`src/rtl/btb_update_ctrl_if.sv`:
```
// Bundle between the retire bus, the BTB write port and the update scheduler.
// master: commit/BTB side that drives retire updates and flush requests.
// slave:  the btb_update_ctrl scheduler.
interface btb_update_ctrl_if #(
    parameter int ADDR_WIDTH  = 32,
    parameter int BTB_ENTRIES = 16,
    parameter int BTB_WIDTH   = $clog2(BTB_ENTRIES),
    parameter int QDEPTH      = 8
);
    localparam int TAG_WIDTH = ADDR_WIDTH - BTB_WIDTH - 2;
    localparam int OCC_WIDTH = $clog2(QDEPTH + 1);

    logic                  ret0_valid;
    logic [ADDR_WIDTH-1:0] ret0_pc;
    logic [ADDR_WIDTH-1:0] ret0_target;
    logic                  ret0_taken;
    logic                  ret1_valid;
    logic [ADDR_WIDTH-1:0] ret1_pc;
    logic [ADDR_WIDTH-1:0] ret1_target;
    logic                  ret1_taken;
    logic                  ret_ready;

    logic                  flush_req;
    logic                  flush_busy;
    logic                  flush_done;

    logic                  wr_valid;
    logic                  wr_clear;
    logic [BTB_WIDTH-1:0]  wr_index;
    logic [TAG_WIDTH-1:0]  wr_tag;
    logic [ADDR_WIDTH-1:0] wr_target;
    logic                  wr_taken;

    logic [OCC_WIDTH-1:0]  occupancy;

    modport master (
        output ret0_valid, ret0_pc, ret0_target, ret0_taken,
        output ret1_valid, ret1_pc, ret1_target, ret1_taken,
        output flush_req,
        input  ret_ready, flush_busy, flush_done,
        input  wr_valid, wr_clear, wr_index, wr_tag, wr_target, wr_taken,
        input  occupancy
    );

    modport slave (
        input  ret0_valid, ret0_pc, ret0_target, ret0_taken,
        input  ret1_valid, ret1_pc, ret1_target, ret1_taken,
        input  flush_req,
        output ret_ready, flush_busy, flush_done,
        output wr_valid, wr_clear, wr_index, wr_tag, wr_target, wr_taken,
        output occupancy
    );
endinterface

```
`src/rtl/btb_update_ctrl.sv`:
```
// BTB write-port scheduler: buffers up to two retired-branch updates per cycle
// in a FIFO, drains one per cycle into the BTB, and walks every index to clear
// the table on a flush request.
// Optional feature macro: BTB_UPD_COALESCE_EN (merge same-index updates).
module btb_update_ctrl #(
    parameter int ADDR_WIDTH  = 32,
    parameter int BTB_ENTRIES = 16,
    parameter int BTB_WIDTH   = $clog2(BTB_ENTRIES),
    parameter int QDEPTH      = 8
) (
    input logic             clk,
    input logic             rst,
    btb_update_ctrl_if.slave bus
);
    localparam int TAG_WIDTH = ADDR_WIDTH - BTB_WIDTH - 2;
    localparam int OCC_WIDTH = $clog2(QDEPTH + 1);
    localparam int PTR_WIDTH = $clog2(QDEPTH);

    typedef enum logic {ST_RUN, ST_FLUSH} state_e;

    typedef struct packed {
        logic [BTB_WIDTH-1:0]  index;
        logic [TAG_WIDTH-1:0]  tag;
        logic [ADDR_WIDTH-1:0] target;
        logic                  taken;
    } entry_t;

    state_e               state_q, state_d;
    logic [BTB_WIDTH-1:0] walk_q, walk_d;
    logic                 flush_done_q, flush_done_d;
    logic [PTR_WIDTH-1:0] rd_ptr_q, rd_ptr_d;
    logic [PTR_WIDTH-1:0] wr_ptr_q, wr_ptr_d;
    logic [OCC_WIDTH-1:0] occ_q, occ_d;
    entry_t               mem_q [QDEPTH];
    entry_t               mem_d [QDEPTH];

    entry_t               ent0, ent1, head;
    logic                 ret_ready;
    logic                 acc0, acc1, deq;
    logic [1:0]           enq_cnt;
    logic [PTR_WIDTH-1:0] ptr;
`ifdef BTB_UPD_COALESCE_EN
    logic [PTR_WIDTH-1:0] tail_ptr;
    entry_t               single;
`endif

    assign ent0 = '{index:  bus.ret0_pc[BTB_WIDTH+1:2],
                    tag:    bus.ret0_pc[ADDR_WIDTH-1:BTB_WIDTH+2],
                    target: bus.ret0_target,
                    taken:  bus.ret0_taken};
    assign ent1 = '{index:  bus.ret1_pc[BTB_WIDTH+1:2],
                    tag:    bus.ret1_pc[ADDR_WIDTH-1:BTB_WIDTH+2],
                    target: bus.ret1_target,
                    taken:  bus.ret1_taken};
    assign head = mem_q[rd_ptr_q];

    // Commit may present updates only in RUN with room for a full pair.
    assign ret_ready = (state_q == ST_RUN) &&
                       (occ_q <= OCC_WIDTH'(QDEPTH - 2)) && !bus.flush_req;

    assign bus.ret_ready  = ret_ready;
    assign bus.flush_busy = (state_q == ST_FLUSH);
    assign bus.flush_done = flush_done_q;
    assign bus.occupancy  = occ_q;

    // Next-state, FIFO bookkeeping and write-port drive.
    // NOTE: combinational blocks use blocking '=' with every output defaulted
    // first, so later statements see earlier results and no latch is inferred.
    always_comb begin
        state_d      = state_q;
        walk_d       = walk_q;
        flush_done_d = 1'b0;
        rd_ptr_d     = rd_ptr_q;
        wr_ptr_d     = wr_ptr_q;
        occ_d        = occ_q;
        mem_d        = mem_q;
        acc0         = ret_ready && bus.ret0_valid;
        acc1         = ret_ready && bus.ret1_valid;
        deq          = 1'b0;
        enq_cnt      = 2'd0;
        ptr          = wr_ptr_q;
        bus.wr_valid  = 1'b0;
        bus.wr_clear  = 1'b0;
        bus.wr_index  = '0;
        bus.wr_tag    = '0;
        bus.wr_target = '0;
        bus.wr_taken  = 1'b0;
`ifdef BTB_UPD_COALESCE_EN
        tail_ptr = wr_ptr_q - PTR_WIDTH'(1);
        single   = ent1;
`endif

        case (state_q)
            ST_RUN: begin
                deq = (occ_q != '0);
                if (deq) begin
                    bus.wr_valid  = 1'b1;
                    bus.wr_index  = head.index;
                    bus.wr_tag    = head.tag;
                    bus.wr_target = head.target;
                    bus.wr_taken  = head.taken;
                end
`ifdef BTB_UPD_COALESCE_EN
                // A same-index pair collapses to the younger slot.
                if (acc0 && acc1 && (ent0.index == ent1.index)) begin
                    acc0 = 1'b0;
                end
                // A lone update to the tail's index overwrites it in place;
                // with two or more held, the tail cannot be the popping head.
                single = acc0 ? ent0 : ent1;
                if ((acc0 ^ acc1) && (occ_q >= OCC_WIDTH'(2)) &&
                    (mem_q[tail_ptr].index == single.index)) begin
                    mem_d[tail_ptr] = single;
                    acc0 = 1'b0;
                    acc1 = 1'b0;
                end
`endif
                if (acc0) begin
                    mem_d[ptr] = ent0;
                    ptr        = ptr + PTR_WIDTH'(1);
                    enq_cnt    = enq_cnt + 2'd1;
                end
                if (acc1) begin
                    mem_d[ptr] = ent1;
                    ptr        = ptr + PTR_WIDTH'(1);
                    enq_cnt    = enq_cnt + 2'd1;
                end
                wr_ptr_d = ptr;
                rd_ptr_d = rd_ptr_q + PTR_WIDTH'(deq);
                occ_d    = occ_q + OCC_WIDTH'(enq_cnt) - OCC_WIDTH'(deq);

                // Flush discards the queue; this cycle's pop still goes out.
                if (bus.flush_req) begin
                    state_d  = ST_FLUSH;
                    walk_d   = '0;
                    rd_ptr_d = '0;
                    wr_ptr_d = '0;
                    occ_d    = '0;
                end
            end

            ST_FLUSH: begin
                bus.wr_valid = 1'b1;
                bus.wr_clear = 1'b1;
                bus.wr_index = walk_q;
                if (bus.flush_req) begin
                    walk_d = '0;
                end else if (walk_q == BTB_WIDTH'(BTB_ENTRIES - 1)) begin
                    state_d      = ST_RUN;
                    flush_done_d = 1'b1;
                end else begin
                    walk_d = walk_q + BTB_WIDTH'(1);
                end
            end

            default: state_d = ST_RUN;
        endcase
    end

    // Control state with asynchronous reset.
    always_ff @(posedge clk or posedge rst) begin
        if (rst) begin
            state_q      <= ST_RUN;
            walk_q       <= '0;
            flush_done_q <= 1'b0;
            rd_ptr_q     <= '0;
            wr_ptr_q     <= '0;
            occ_q        <= '0;
        end else begin
            state_q      <= state_d;
            walk_q       <= walk_d;
            flush_done_q <= flush_done_d;
            rd_ptr_q     <= rd_ptr_d;
            wr_ptr_q     <= wr_ptr_d;
            occ_q        <= occ_d;
        end
    end

    // FIFO storage.
    // NOTE: entry storage has no reset; occupancy gates every read, so stale
    // contents are never observed and the array can map to plain RAM/flops.
    always_ff @(posedge clk) begin
        mem_q <= mem_d;
    end
endmodule

```
`src/flat_wrapper.sv`:
```
// flat-port wrapper written by rule: the top's interface ports become plain ports
module btb_update_ctrl_flat 
#(
    parameter int ADDR_WIDTH  = 32,
    parameter int BTB_ENTRIES = 16,
    parameter int BTB_WIDTH   = $clog2(BTB_ENTRIES),
    parameter int QDEPTH      = 8
)
  (clk, rst, bus_ret0_valid, bus_ret0_pc, bus_ret0_target, bus_ret0_taken, bus_ret1_valid, bus_ret1_pc, bus_ret1_target, bus_ret1_taken, bus_flush_req, bus_ret_ready, bus_flush_busy, bus_flush_done, bus_wr_valid, bus_wr_clear, bus_wr_index, bus_wr_tag, bus_wr_target, bus_wr_taken, bus_occupancy);
  btb_update_ctrl_if #(.ADDR_WIDTH(ADDR_WIDTH), .BTB_ENTRIES(BTB_ENTRIES), .BTB_WIDTH(BTB_WIDTH), .QDEPTH(QDEPTH)) bus_i ();
  input logic clk;
  input logic rst;
  input wire logic [$bits(bus_i.ret0_valid)-1:0] bus_ret0_valid;
  input wire logic [$bits(bus_i.ret0_pc)-1:0] bus_ret0_pc;
  input wire logic [$bits(bus_i.ret0_target)-1:0] bus_ret0_target;
  input wire logic [$bits(bus_i.ret0_taken)-1:0] bus_ret0_taken;
  input wire logic [$bits(bus_i.ret1_valid)-1:0] bus_ret1_valid;
  input wire logic [$bits(bus_i.ret1_pc)-1:0] bus_ret1_pc;
  input wire logic [$bits(bus_i.ret1_target)-1:0] bus_ret1_target;
  input wire logic [$bits(bus_i.ret1_taken)-1:0] bus_ret1_taken;
  input wire logic [$bits(bus_i.flush_req)-1:0] bus_flush_req;
  output wire logic [$bits(bus_i.ret_ready)-1:0] bus_ret_ready;
  output wire logic [$bits(bus_i.flush_busy)-1:0] bus_flush_busy;
  output wire logic [$bits(bus_i.flush_done)-1:0] bus_flush_done;
  output wire logic [$bits(bus_i.wr_valid)-1:0] bus_wr_valid;
  output wire logic [$bits(bus_i.wr_clear)-1:0] bus_wr_clear;
  output wire logic [$bits(bus_i.wr_index)-1:0] bus_wr_index;
  output wire logic [$bits(bus_i.wr_tag)-1:0] bus_wr_tag;
  output wire logic [$bits(bus_i.wr_target)-1:0] bus_wr_target;
  output wire logic [$bits(bus_i.wr_taken)-1:0] bus_wr_taken;
  output wire logic [$bits(bus_i.occupancy)-1:0] bus_occupancy;
  assign bus_i.ret0_valid = bus_ret0_valid;
  assign bus_i.ret0_pc = bus_ret0_pc;
  assign bus_i.ret0_target = bus_ret0_target;
  assign bus_i.ret0_taken = bus_ret0_taken;
  assign bus_i.ret1_valid = bus_ret1_valid;
  assign bus_i.ret1_pc = bus_ret1_pc;
  assign bus_i.ret1_target = bus_ret1_target;
  assign bus_i.ret1_taken = bus_ret1_taken;
  assign bus_i.flush_req = bus_flush_req;
  assign bus_ret_ready = bus_i.ret_ready;
  assign bus_flush_busy = bus_i.flush_busy;
  assign bus_flush_done = bus_i.flush_done;
  assign bus_wr_valid = bus_i.wr_valid;
  assign bus_wr_clear = bus_i.wr_clear;
  assign bus_wr_index = bus_i.wr_index;
  assign bus_wr_tag = bus_i.wr_tag;
  assign bus_wr_target = bus_i.wr_target;
  assign bus_wr_taken = bus_i.wr_taken;
  assign bus_occupancy = bus_i.occupancy;
  btb_update_ctrl #(.ADDR_WIDTH(ADDR_WIDTH), .BTB_ENTRIES(BTB_ENTRIES), .BTB_WIDTH(BTB_WIDTH), .QDEPTH(QDEPTH)) u_core (.clk(clk), .rst(rst), .bus(bus_i));
endmodule
```
`config.mk`:
```
export PLATFORM = asap7
export DESIGN_NAME = btb_update_ctrl_flat
export DESIGN_NICKNAME = d
export VERILOG_FILES = /design/src/rtl/btb_update_ctrl_if.sv /design/src/rtl/btb_update_ctrl.sv /design/src/flat_wrapper.sv
export SDC_FILE = /design/constraint.sdc
export NUM_CORES = 1
export LEC_CHECK = 0
export BUFFER_PORTS_ARGS = -buffer_cell BUFx2_ASAP7_75t_R
export CAP_MARGIN = 20
export CORE_ASPECT_RATIO = 1.4
export CORE_MARGIN = 1
export CORE_UTILIZATION = 57
export CORNER = TC
export CTS_BUF_LIST = BUFx8_ASAP7_75t_R
export DETAILED_ROUTE_END_ITERATION = 10
export GPL_TIMING_DRIVEN = 0
export PLACE_DENSITY = 0.81
export SYNTH_ARGS = -nofsm -noshare
export SYNTH_HDL_FRONTEND = slang
export SYNTH_SLANG_ARGS = --single-unit
```
`constraint.sdc`:
```
# times in ps, capacitances in fF
create_clock -name clk -period 380 [get_ports clk]
set_clock_uncertainty 20 [all_clocks]
set_input_delay 57 -clock clk [delete_from_list [all_inputs] [get_ports clk]]
set_output_delay 57 -clock clk [all_outputs]
set_load 2 [all_outputs]
```
==> results of run 1 <==
==> worst max path at each step <==
stage	slack [ps]	endpoint	cells after the start
after floorplan	-17	u_core.mem_q[252]	11
after global placement	-84	u_core.mem_q[305]	9
after detailed placement	-86	u_core.mem_q[257]	9
after CTS	-82	bus_wr_tag[6]	9
after global routing	-95	bus_wr_taken	8
final	-89	bus_wr_taken	8
==> layout make-up <==
type                    count  area [um^2]
plain buffers             345         36.3
clock buffers              73         12.8
clock inverters            27         1.28
fillers                  3717          240
inverters                 462         20.5
multi-input cells        2031          217
flip-flops and latches    520          153
well taps                 236         6.88
tie cells                  16        0.700
repair buffers            461         38.2
==> repair_timing <==
| item | CTS | global route |
|---|---|---|
| endpoints found under the setup margin | 477 | 556 |
| setup buffers | 36 | 11 |
| hold endpoints to repair | 522 | 0 |
| gates resized for setup | 299 | 93 |
| hold buffers | 192 | 0 |
| cloned | 17 | 8 |
| pin swaps | 11 | 10 |
==> flip-flops by register name, summed over array words and instances, names as in the netlist <==
name,flops
u_core.bus.flush_busy,1
u_core.mem_q,504
u_core.bus.occupancy,4
u_core.bus.flush_done,1
u_core.walk_q,4
u_core.wr_ptr_q,3
u_core.rd_ptr_q,3
==> placed cells by master, fill, tap and decap left out, drive strengths merged, types with 7 or more instances in the layout <==
| master | count |
|---|---|
| OR3 | 75 |
| OA21 | 219 |
| AOI21 | 7 |
| INV | 489 |
| OA211 | 256 |
| AO32 | 193 |
| AO221 | 214 |
| BUF | 879 |
| AND3 | 78 |
| AND2 | 100 |
| TIEHI | 16 |
| DFFHQN | 504 |
| OR4 | 9 |
| AO21 | 420 |
| NOR2 | 130 |
| DFFASRHQN | 16 |
| NAND2 | 206 |
| OA22 | 102 |
==> cells by family after synthesis <==
group                      after synthesis  share of synthesized area, %
buffers and inverters                  810                          11.4
adders and majority gates                2                        0.0980
xor gates and xnor gates                 4                         0.154
other                                    1                        0.0105
and+or+nand+nor                        606                          13.0
AOI/OAI and AO/OA                     1416                          38.6
DFF                                    520                          36.7
==> metrics by stage <==
stage          setup WS (ps)  cells  cell area, um^2  utilization, %
3_3_place_gp           -84.2   3812              439            60.5
5_1_grt                -95.0   4171              487            67.0
4_1_cts                -82.2   4155              481            66.3
2_1_floorplan          -17.3   3374              418               -
6_report               -89.1   4171              487            67.0
3_5_place_dp           -86.3   3812              439            60.5
==> power breakdown <==
| group | switching, uW | internal (uW) | total (uW) |
|---|---|---|---|
| Sequential | 38.7 | 1700 | 1740 |
| Clock | 598 | 660 | 1260 |
| Combinational | 293 | 312 | 605 |
==> layer usage <==
layer	track usage (%)	vias up	part of all wire (%)
M7	0.0855	-	0.049
M6	0	4	0.056
M5	7.94	18	6.4
M4	5.86	693	17
M3	42.4	4428	50
M2	38.9	19929	26
M1	-	13139	-
==> worst max-delay path, cell delays in order, from the launching register on <==
cell,delay (ps)
DFFASRHQNx1,64
BUFx6f,27
BUFx12f,24
BUFx6f,28
NAND2x1,11
OA211x2,37
OR3x1,30
OA211x2,39
BUFx2,25
==> impl_metrics.json, run 1 <==
{
  "cts_inserted_buffers": 58,
  "dp_hpwl_um": 9510,
  "cts.clk_slew.worst_paths_ps": 18,
  "antenna_cells": 0,
  "synth_area_leaders": "DFFHQNx1 (35%), AO221x1 (7.5%), OA211x2 (7.2%)",
  "clk_latency_ps": 95,
  "port_buffers": 202,
  "ys_ff_latch": 520,
  "synth.yosys.seq_area_share_pct": 36.7,
  "yosys_warnings": 1,
  "critPathArrivalTime_ps": 392,
  "violations": "negative setup slack",
  "crit_type": "flip-flop to primary output",
  "endpoint_kind": "primary output",
  "fin_crit_sh_pct": 123,
  "synth_area_um2": 416,
  "r2r_slack_ps": -60,
  "rr_startpoint": "u_core.bus.occupancy[2]",
  "post_synth_num_cell_types": 43,
  "ir_drop_mv": 3.08,
  "cp-start-kind": "flip-flop",
  "synth_top_area_share_pct": 35.3,
  "io_pins": 207,
  "grt_pass1_wl_um": 19900,
  "max-slew-margin-rel_pct": 53.7,
  "crit_path_max_fanout": 12,
  "power_uw": 3610,
  "hold_path_class": "input port to flip-flop",
  "viasPerCell": 9.16,
  "synth_top_cell_by_area": "DFFHQNx1",
  "hold_start": "bus_ret1_target[26]",
  "tightest_slew_ps": 148,
  "grt_max_degree": 20,
  "fp.dieH_um": 34.0,
  "synth_most_common_cell": "DFFHQNx1",
  "power_leakage_uw": 0.550,
  "fin_setup_tns_ps": -15197,
  "core_area_um2": 726,
  "fin_crit_ps": 469,
  "setup_ws_ps": -89.1,
  "wl_m2_um": 3790,
  "max-clock-path-buffers": 3,
  "clock.fmax_mhz": 2130,
  "num_rows": 118,
  "final_layout_size_suffix_gt1_share_pct": 43.4,
  "wl_um": 14400,
  "synth_common_cells": "DFFHQNx1 (504), INVx1 (459), BUFx2 (309)",
  "cts_tree": "built",
  "r2r_cells": 14,
  "die-area_um2": 844,
  "grt_usage_pct": 19.5,
  "hold_depth": 4,
  "gp_congestion": 0.648,
  "grt_pass1_vias": 32632,
  "r2r_end": "u_core.mem_q[292]",
  "initial_utilization_pct": 57.4,
  "finalSetupViolations": 538,
  "power.density_nw_per_um2": 7410,
  "synth_ff_type": "DFFHQNx1",
  "avgSynthCellArea_um2": 0.124,
  "ant_nets": 0,
  "post_drt_wl_per_cell_um": 3.44,
  "wl_m3_um": 7230,
  "drc": 0,
  "syn_inst": 3359,
  "hold_slack_ps": 4.46,
  "hold_violations": 0,
  "status": "complete, but fails checks",
  "first_pass_iters": 5,
  "rsz0062_at_grt": "yes",
  "drt_iter0_drc": 1404,
  "grt_overflow": 0,
  "required_ps": 303,
  "fin_nets": 4032,
  "die_w_um": 24.8,
  "area_growth_pct": 16.8,
  "maxCapViolations": 0,
  "clock-sinks": 520,
  "report.final.slew_viol_count": 0,
  "num_vias": 38211,
  "cts-root-buf": "BUFx8",
  "async_reset_ff_share_pct": 3.08,
  "htreeDepth": 2,
  "wl_m4_um": 2410,
  "min_to": "u_core.mem_q[90]",
  "cp-startpoint": "u_core.rd_ptr_q[1]"
}
(Power assumes the default switching activity.)
==> run 2: changes to the inputs <==
CORE_ASPECT_RATIO = not set   (was 1.4)
==> run 2 against run 1 <==
The flow still finishes with violations (negative setup slack). Global-route usage is 0.32 points lower. Critical path depth stayed put. Worst setup slack gained 9.6 ps. Total power up 3.7%. Sequential cell count did not move. Non-clock buffer count decreased by 24. Hold slack better by 2.5 ps. Utilization grew 0.28 points. Final cell count up 0.17%. Largest power group unchanged.
==> impl_metrics.json, run 2 (same netlist as run 1, synthesis figures left out) <==
{
  "port_buffers": 202,
  "final_common_cell": "BUFx2",
  "ir_drop_mv": 4.32,
  "io_pins": 207,
  "core_area_um2": 722,
  "cp_slowest_cell": "DFFASRHQNx1",
  "wl_um": 13900,
  "die_w_um": 29.0,
  "grt_overflow": 0,
  "fp.dieH_um": 29.0,
  "ant_nets": 0,
  "cp-start-kind": "flip-flop",
  "placed_area_um2": 440,
  "dp_hpwl_um": 9170,
  "drt_iter0_drc": 1364,
  "tightest_slew_ps": 146,
  "fin_crit_ps": 460,
  "rsz0062_at_grt": "yes",
  "cts_tree": "built",
  "largest_reg_flops": 504,
  "clock.fmax_mhz": 2180,
  "violations": "negative setup slack",
  "utilization_pct": 67.3,
  "power.density_nw_per_um2": 7700,
  "cp_top_family": "buffers and inverters",
  "max-slew-margin-rel_pct": 54.3,
  "hold_violations": 0,
  "cp_slowest_stage_delay_ps": 64,
  "endpoint_kind": "primary output",
  "switching_share_pct": 25.4,
  "internal_power_uw": 2790,
  "worstPathCellList": "BUFx6f > BUFx12f > BUFx12f > BUFx12f > OA211x2 > OR3x1 > OA211x2 > BUFx6f",
  "grt_max_degree": 20,
  "crit_type": "flip-flop to primary output",
  "cts_inserted_buffers": 67,
  "clock-sinks": 520,
  "max-clock-path-buffers": 3,
  "cts-root-buf": "BUFx8",
  "fin_setup_tns_ps": -6946,
  "first_pass_iters": 5,
  "cts.clk_slew.worst_paths_ps": 16,
  "hold_path_class": "input port to flip-flop",
  "clk_latency_ps": 91,
  "drc": 0,
  "mostFrequentLayoutCells": "BUFx2 (567), DFFHQNx1 (504), INVx1 (481)",
  "largest-register": "u_core.mem_q",
  "pwr-share-comb_pct": 16.0,
  "grt_usage_pct": 19.2,
  "power_leakage_uw": 0.542,
  "die-area_um2": 843,
  "critPathArrivalTime_ps": 383,
  "area_growth_pct": 16.6,
  "report.final.slew_viol_count": 0,
  "power_uw": 3740,
  "crit_buf_inv": 5,
  "num_rows": 99,
  "finalSetupViolations": 367,
  "num_vias": 38238,
  "status": "complete, but fails checks",
  "antenna_cells": 0,
  "htreeDepth": 3,
  "crit_top_cell": "BUFx12f",
  "seqPwrFrac_pct": 46.7,
  "crit_path_max_fanout": 10,
  "fin_nets": 4017,
  "setup_ws_ps": -79.5,
  "fin_crit_sh_pct": 121,
  "required_ps": 303,
  "p_sw_uw": 951,
  "grt_pass1_wl_um": 19700,
  "grt_pass1_vias": 32249,
  "final_cell_area_um2": 486,
  "viasPerCell": 9.15,
  "gp_congestion": 0.624,
  "post_drt_wl_per_cell_um": 3.33,
  "final_layout_size_suffix_gt1_share_pct": 43.2,
  "maxCapViolations": 0,
  "clkPwrFrac_pct": 37.3,
  "initial_utilization_pct": 57.7
}
-- run 2: changes by cell type in the layout (fill, tap and decap cells not counted), sizes merged --
cell | previous run | this run
NOR2 | 130 | 129
CKINVDC | 0 | 1
NAND2 | 206 | 208
INV | 489 | 495
AND2 | 100 | 99
BUF | 879 | 867
-- run 2: final cells by class --
class | instances | area (um^2)
plain buffers | 343 | 35.0
clock buffers | 85 | 14.9
clock inverters | 34 | 1.63
fillers | 3744 | 236
inverters | 462 | 20.7
multi-input cells | 2031 | 217
flip-flops and latches | 520 | 153
well taps | 248 | 7.23
tie cells | 16 | 0.700
repair buffers | 439 | 35.6
-- run 2: power groups by stage --
stage          Combinational (uW)  Clock (uW)  Sequential, uW
4_1_cts                       584        1380            1750
6_report                      599        1400            1740
2_1_floorplan                 390           0            1790
3_5_place_dp                  519           0            1800
5_1_grt                       614        1430            1750
3_3_place_gp                  516           0            1800
-- run 2: worst reg2reg max path, delay by kind of cell, from the launching register on --
| family | cells | stage delay (ps) |
|---|---|---|
| AO/OA/AOI/OAI | 2 | 45 |
| flip-flops | 1 | 72 |
| adder cells (fa/ha/maj) | 1 | 31 |
| AND/OR/NAND/NOR | 1 | 38 |
| buffers and inverters | 5 | 180 |
-- run 2: per-stage QoR --
| stage | hold WS [ps] | instances | setup slack [ps] |
|---|---|---|---|
| final | 7.00 | 4178 | -79.5 |
| after global routing | 2.64 | 4178 | -89.4 |
| after CTS | 1.80 | 4179 | -76.4 |
| after detailed placement | 44.8 | 3824 | -95.7 |
| after global placement | 44.1 | 3824 | -95.4 |
| after floorplan | 41.7 | 3374 | -17.3 |
-- run 2: path summary, 6_finish.rpt --
path / startpoint / end / slack [ps] / cells after the start
max: u_core.rd_ptr_q[1] / bus_wr_target[30] / -80 / 8
max reg2reg: u_core.wr_ptr_q[2] / u_core.mem_q[298] / -22 / 9
min in group asynchronous: rst / u_core.bus.occupancy[0] / 11 / 4
min reg2reg: u_core.mem_q[1] / u_core.mem_q[1] / 46 / 2
min: bus_ret0_taken / u_core.mem_q[252] / 7 / 3
max in group asynchronous: rst / u_core.wr_ptr_q[1] / 295 / 4
-- run 2: routing by layer --
layer / global-route usage, % / vias to the layer above / wire (um)
M3: 36.7 / 4625 / 6180
M2: 43.5 / 19838 / 4070
M5: 5.64 / 39 / 657
M4: 8.85 / 614 / 2990
M1: - / 13120 / -
M7: 0 / - / 1
M6: 0.0443 / 2 / 26
-- run 2: what timing repair did --
item / CTS / global route
setup endpoints to repair: 474 / 467
hold buffers: 191 / 0
gates resized for setup: 285 / 61
setup buffers: 32 / 3
endpoints found under the hold margin: 518 / 0
cloned: 15 / 0
pin swaps: 13 / 5
==> run 3: changes to the inputs <==
CORE_UTILIZATION = 55   (was 57)
CTS_BUF_LIST = not set   (was BUFx8_ASAP7_75t_R)
GPL_TIMING_DRIVEN = not set   (was 0)
PLACE_DENSITY = 0.78   (was 0.81)
==> run 3 against run 2 <==
Register-to-register slack got worse by 15 ps. Count of clock-buffer cells in the layout decreased by 40. Combinational power increased by 5.2%. Critical endpoint is now bus_wr_target[3]. First-iteration DRC count increased by 5.7%. Total power decreased by 4.9%. Hold slack got worse by 7.1 ps. Largest power group unchanged. The flow finishes with violations (negative hold slack, negative setup slack). Routed wire length decreased by 0.76%. Highest routed layer unchanged.
==> impl_metrics.json, run 3 (same netlist as run 1, synthesis figures left out) <==
{
  "max-clock-path-buffers": 3,
  "initial_utilization_pct": 55.6,
  "grt_overflow": 0,
  "ant_nets": 0,
  "area_growth_pct": 19.3,
  "crit_path_max_fanout": 16,
  "setup_ws_ps": -94.5,
  "largest_reg_flops": 504,
  "power_leakage_uw": 0.580,
  "post_drt_wl_per_cell_um": 3.33,
  "crit_type": "flip-flop to primary output",
  "gp_congestion": 0.590,
  "final_common_cell": "BUFx2",
  "core_area_um2": 750,
  "ir_drop_mv": 6.47,
  "viasPerCell": 9.34,
  "max-slew-margin-rel_pct": 37.0,
  "wl_um": 13800,
  "crit_buf_inv": 4,
  "cts.clk_slew.worst_paths_ps": 22,
  "power.density_nw_per_um2": 7160,
  "status": "complete, but fails checks",
  "endpoint_kind": "primary output",
  "num_vias": 38786,
  "mostFrequentLayoutCells": "BUFx2 (518), DFFHQNx1 (504), INVx1 (453)",
  "fillers": 3408,
  "rsz0062_at_grt": "yes",
  "grt_usage_pct": 17.3,
  "fp.dieH_um": 29.5,
  "antenna_cells": 0,
  "violations": "negative hold slack, negative setup slack",
  "fin_nets": 4019,
  "grt_pass1_vias": 33666,
  "clock.fmax_mhz": 2110,
  "worstPathCellList": "BUFx6f > BUFx12f > BUFx12f > NAND2x1 > OA211x2 > OR3x1 > OA211x2 > BUFx6f",
  "hold_slack_ps": -0.138,
  "first_pass_iters": 5,
  "finalSetupViolations": 411,
  "cp_slowest_cell": "DFFASRHQNx1",
  "critPathArrivalTime_ps": 398,
  "grt_pass1_wl_um": 19100,
  "drt_iter0_drc": 1442,
  "die-area_um2": 871,
  "required_ps": 303,
  "cp_slowest_stage_delay_ps": 60,
  "tightest_slew_ps": 201,
  "hold_path_class": "input port to flip-flop",
  "die_w_um": 29.5,
  "cts-root-buf": "BUFx8",
  "cp_top_family": "buffers and inverters",
  "clk_latency_ps": 108,
  "report.final.slew_viol_count": 0,
  "port_buffers": 202,
  "num_rows": 101,
  "fin_crit_sh_pct": 125,
  "maxCapViolations": 0,
  "hold_violations": 1,
  "cts_tree": "built",
  "cts_inserted_buffers": 28,
  "fin_crit_ps": 475,
  "dp_hpwl_um": 7220,
  "htreeDepth": 1,
  "fin_setup_tns_ps": -10698,
  "grt_max_degree": 77,
  "clock-sinks": 520,
  "final_layout_size_suffix_gt1_share_pct": 43.7,
  "cp-start-kind": "flip-flop",
  "drc": 0,
  "io_pins": 207,
  "largest-register": "u_core.mem_q"
}
[run 3: cell types whose count changed in the layout (fill, tap and decap cells not counted), sizes merged]
cell	change
AND3	+1
INV	-29
BUF	+3
CKINVDC	-1
NAND2	-3
[run 3: report_power, final]
group / switching (uW) / internal (uW) / leakage [uW]
Sequential: 38.9 / 1700 / 0.113
Clock: 588 / 602 / 0.0173
Combinational: 285 / 344 / 0.450
[run 3: repair_timing]
item,in CTS,in global routing
endpoints found under the setup margin,93,320
endpoints found under the hold margin,529,26
resized for setup,156,208
pin swaps,17,58
cloned,23,42
setup buffers,18,32
hold buffers,353,16
[run 3: final cells by class]
type / count / area, um^2 / share of cell area [%]
tap: 253 / 7.38 / 1.49
timing repair buffer: 825 / 86.5 / 17.4
inverter: 462 / 20.5 / 4.14
tie: 16 / 0.700 / 0.141
sequential: 520 / 153 / 30.8
multi-input combinational: 2029 / 217 / 43.7
clock buffer: 45 / 11.0 / 2.22
clock inverter: 4 / 0.394 / 0.0793
[run 3: tightest hold or removal path: cells and delay by family]
kind / cells / cell delay, ps
AOI/OAI and AO/OA: 2 / 43
buffers and inverters: 2 / 43
[run 3: through the flow]
stage                     setup slack, ps  power [uW]  util [%]  std cells  cell area, um^2
final                               -94.5        3560      66.3       4154              497
after global routing                 -104        3600      66.3       4154              497
after CTS                           -87.8        3510      63.8       4065              479
after detailed placement            -1.41        2300      57.4       3622              430
after global placement               4.90        2290      57.4       3622              430
after floorplan                     -17.3        2180         -       3374              418
[run 3: final timing paths]
kind	start	end	slack, ps	cells past startpoint
max in group asynchronous	rst	u_core.bus.flush_done	253	6
setup reg to reg	u_core.bus.occupancy[2]	u_core.mem_q[378]	-37	11
hold reg to reg	u_core.mem_q[60]	u_core.mem_q[60]	45	2
min in group asynchronous	rst	u_core.walk_q[3]	9	5
setup / recovery	u_core.rd_ptr_q[1]	bus_wr_target[3]	-95	8
hold / removal	bus_ret0_pc[26]	u_core.mem_q[305]	-0.1	4
[run 3: metal layers]
metal | vias to the layer above | wire, um | share of wire, % | global-route usage (%)
M1 | 13092 | - | - | -
M2 | 19939 | 3670 | 27 | 39.0
M3 | 5069 | 6560 | 47 | 36.6
M4 | 641 | 3020 | 22 | 5.23
M5 | 37 | 531 | 3.8 | 3.30
M6 | 8 | 26 | 0.19 | 0.0355
M7 | - | 12 | 0.087 | 0.141
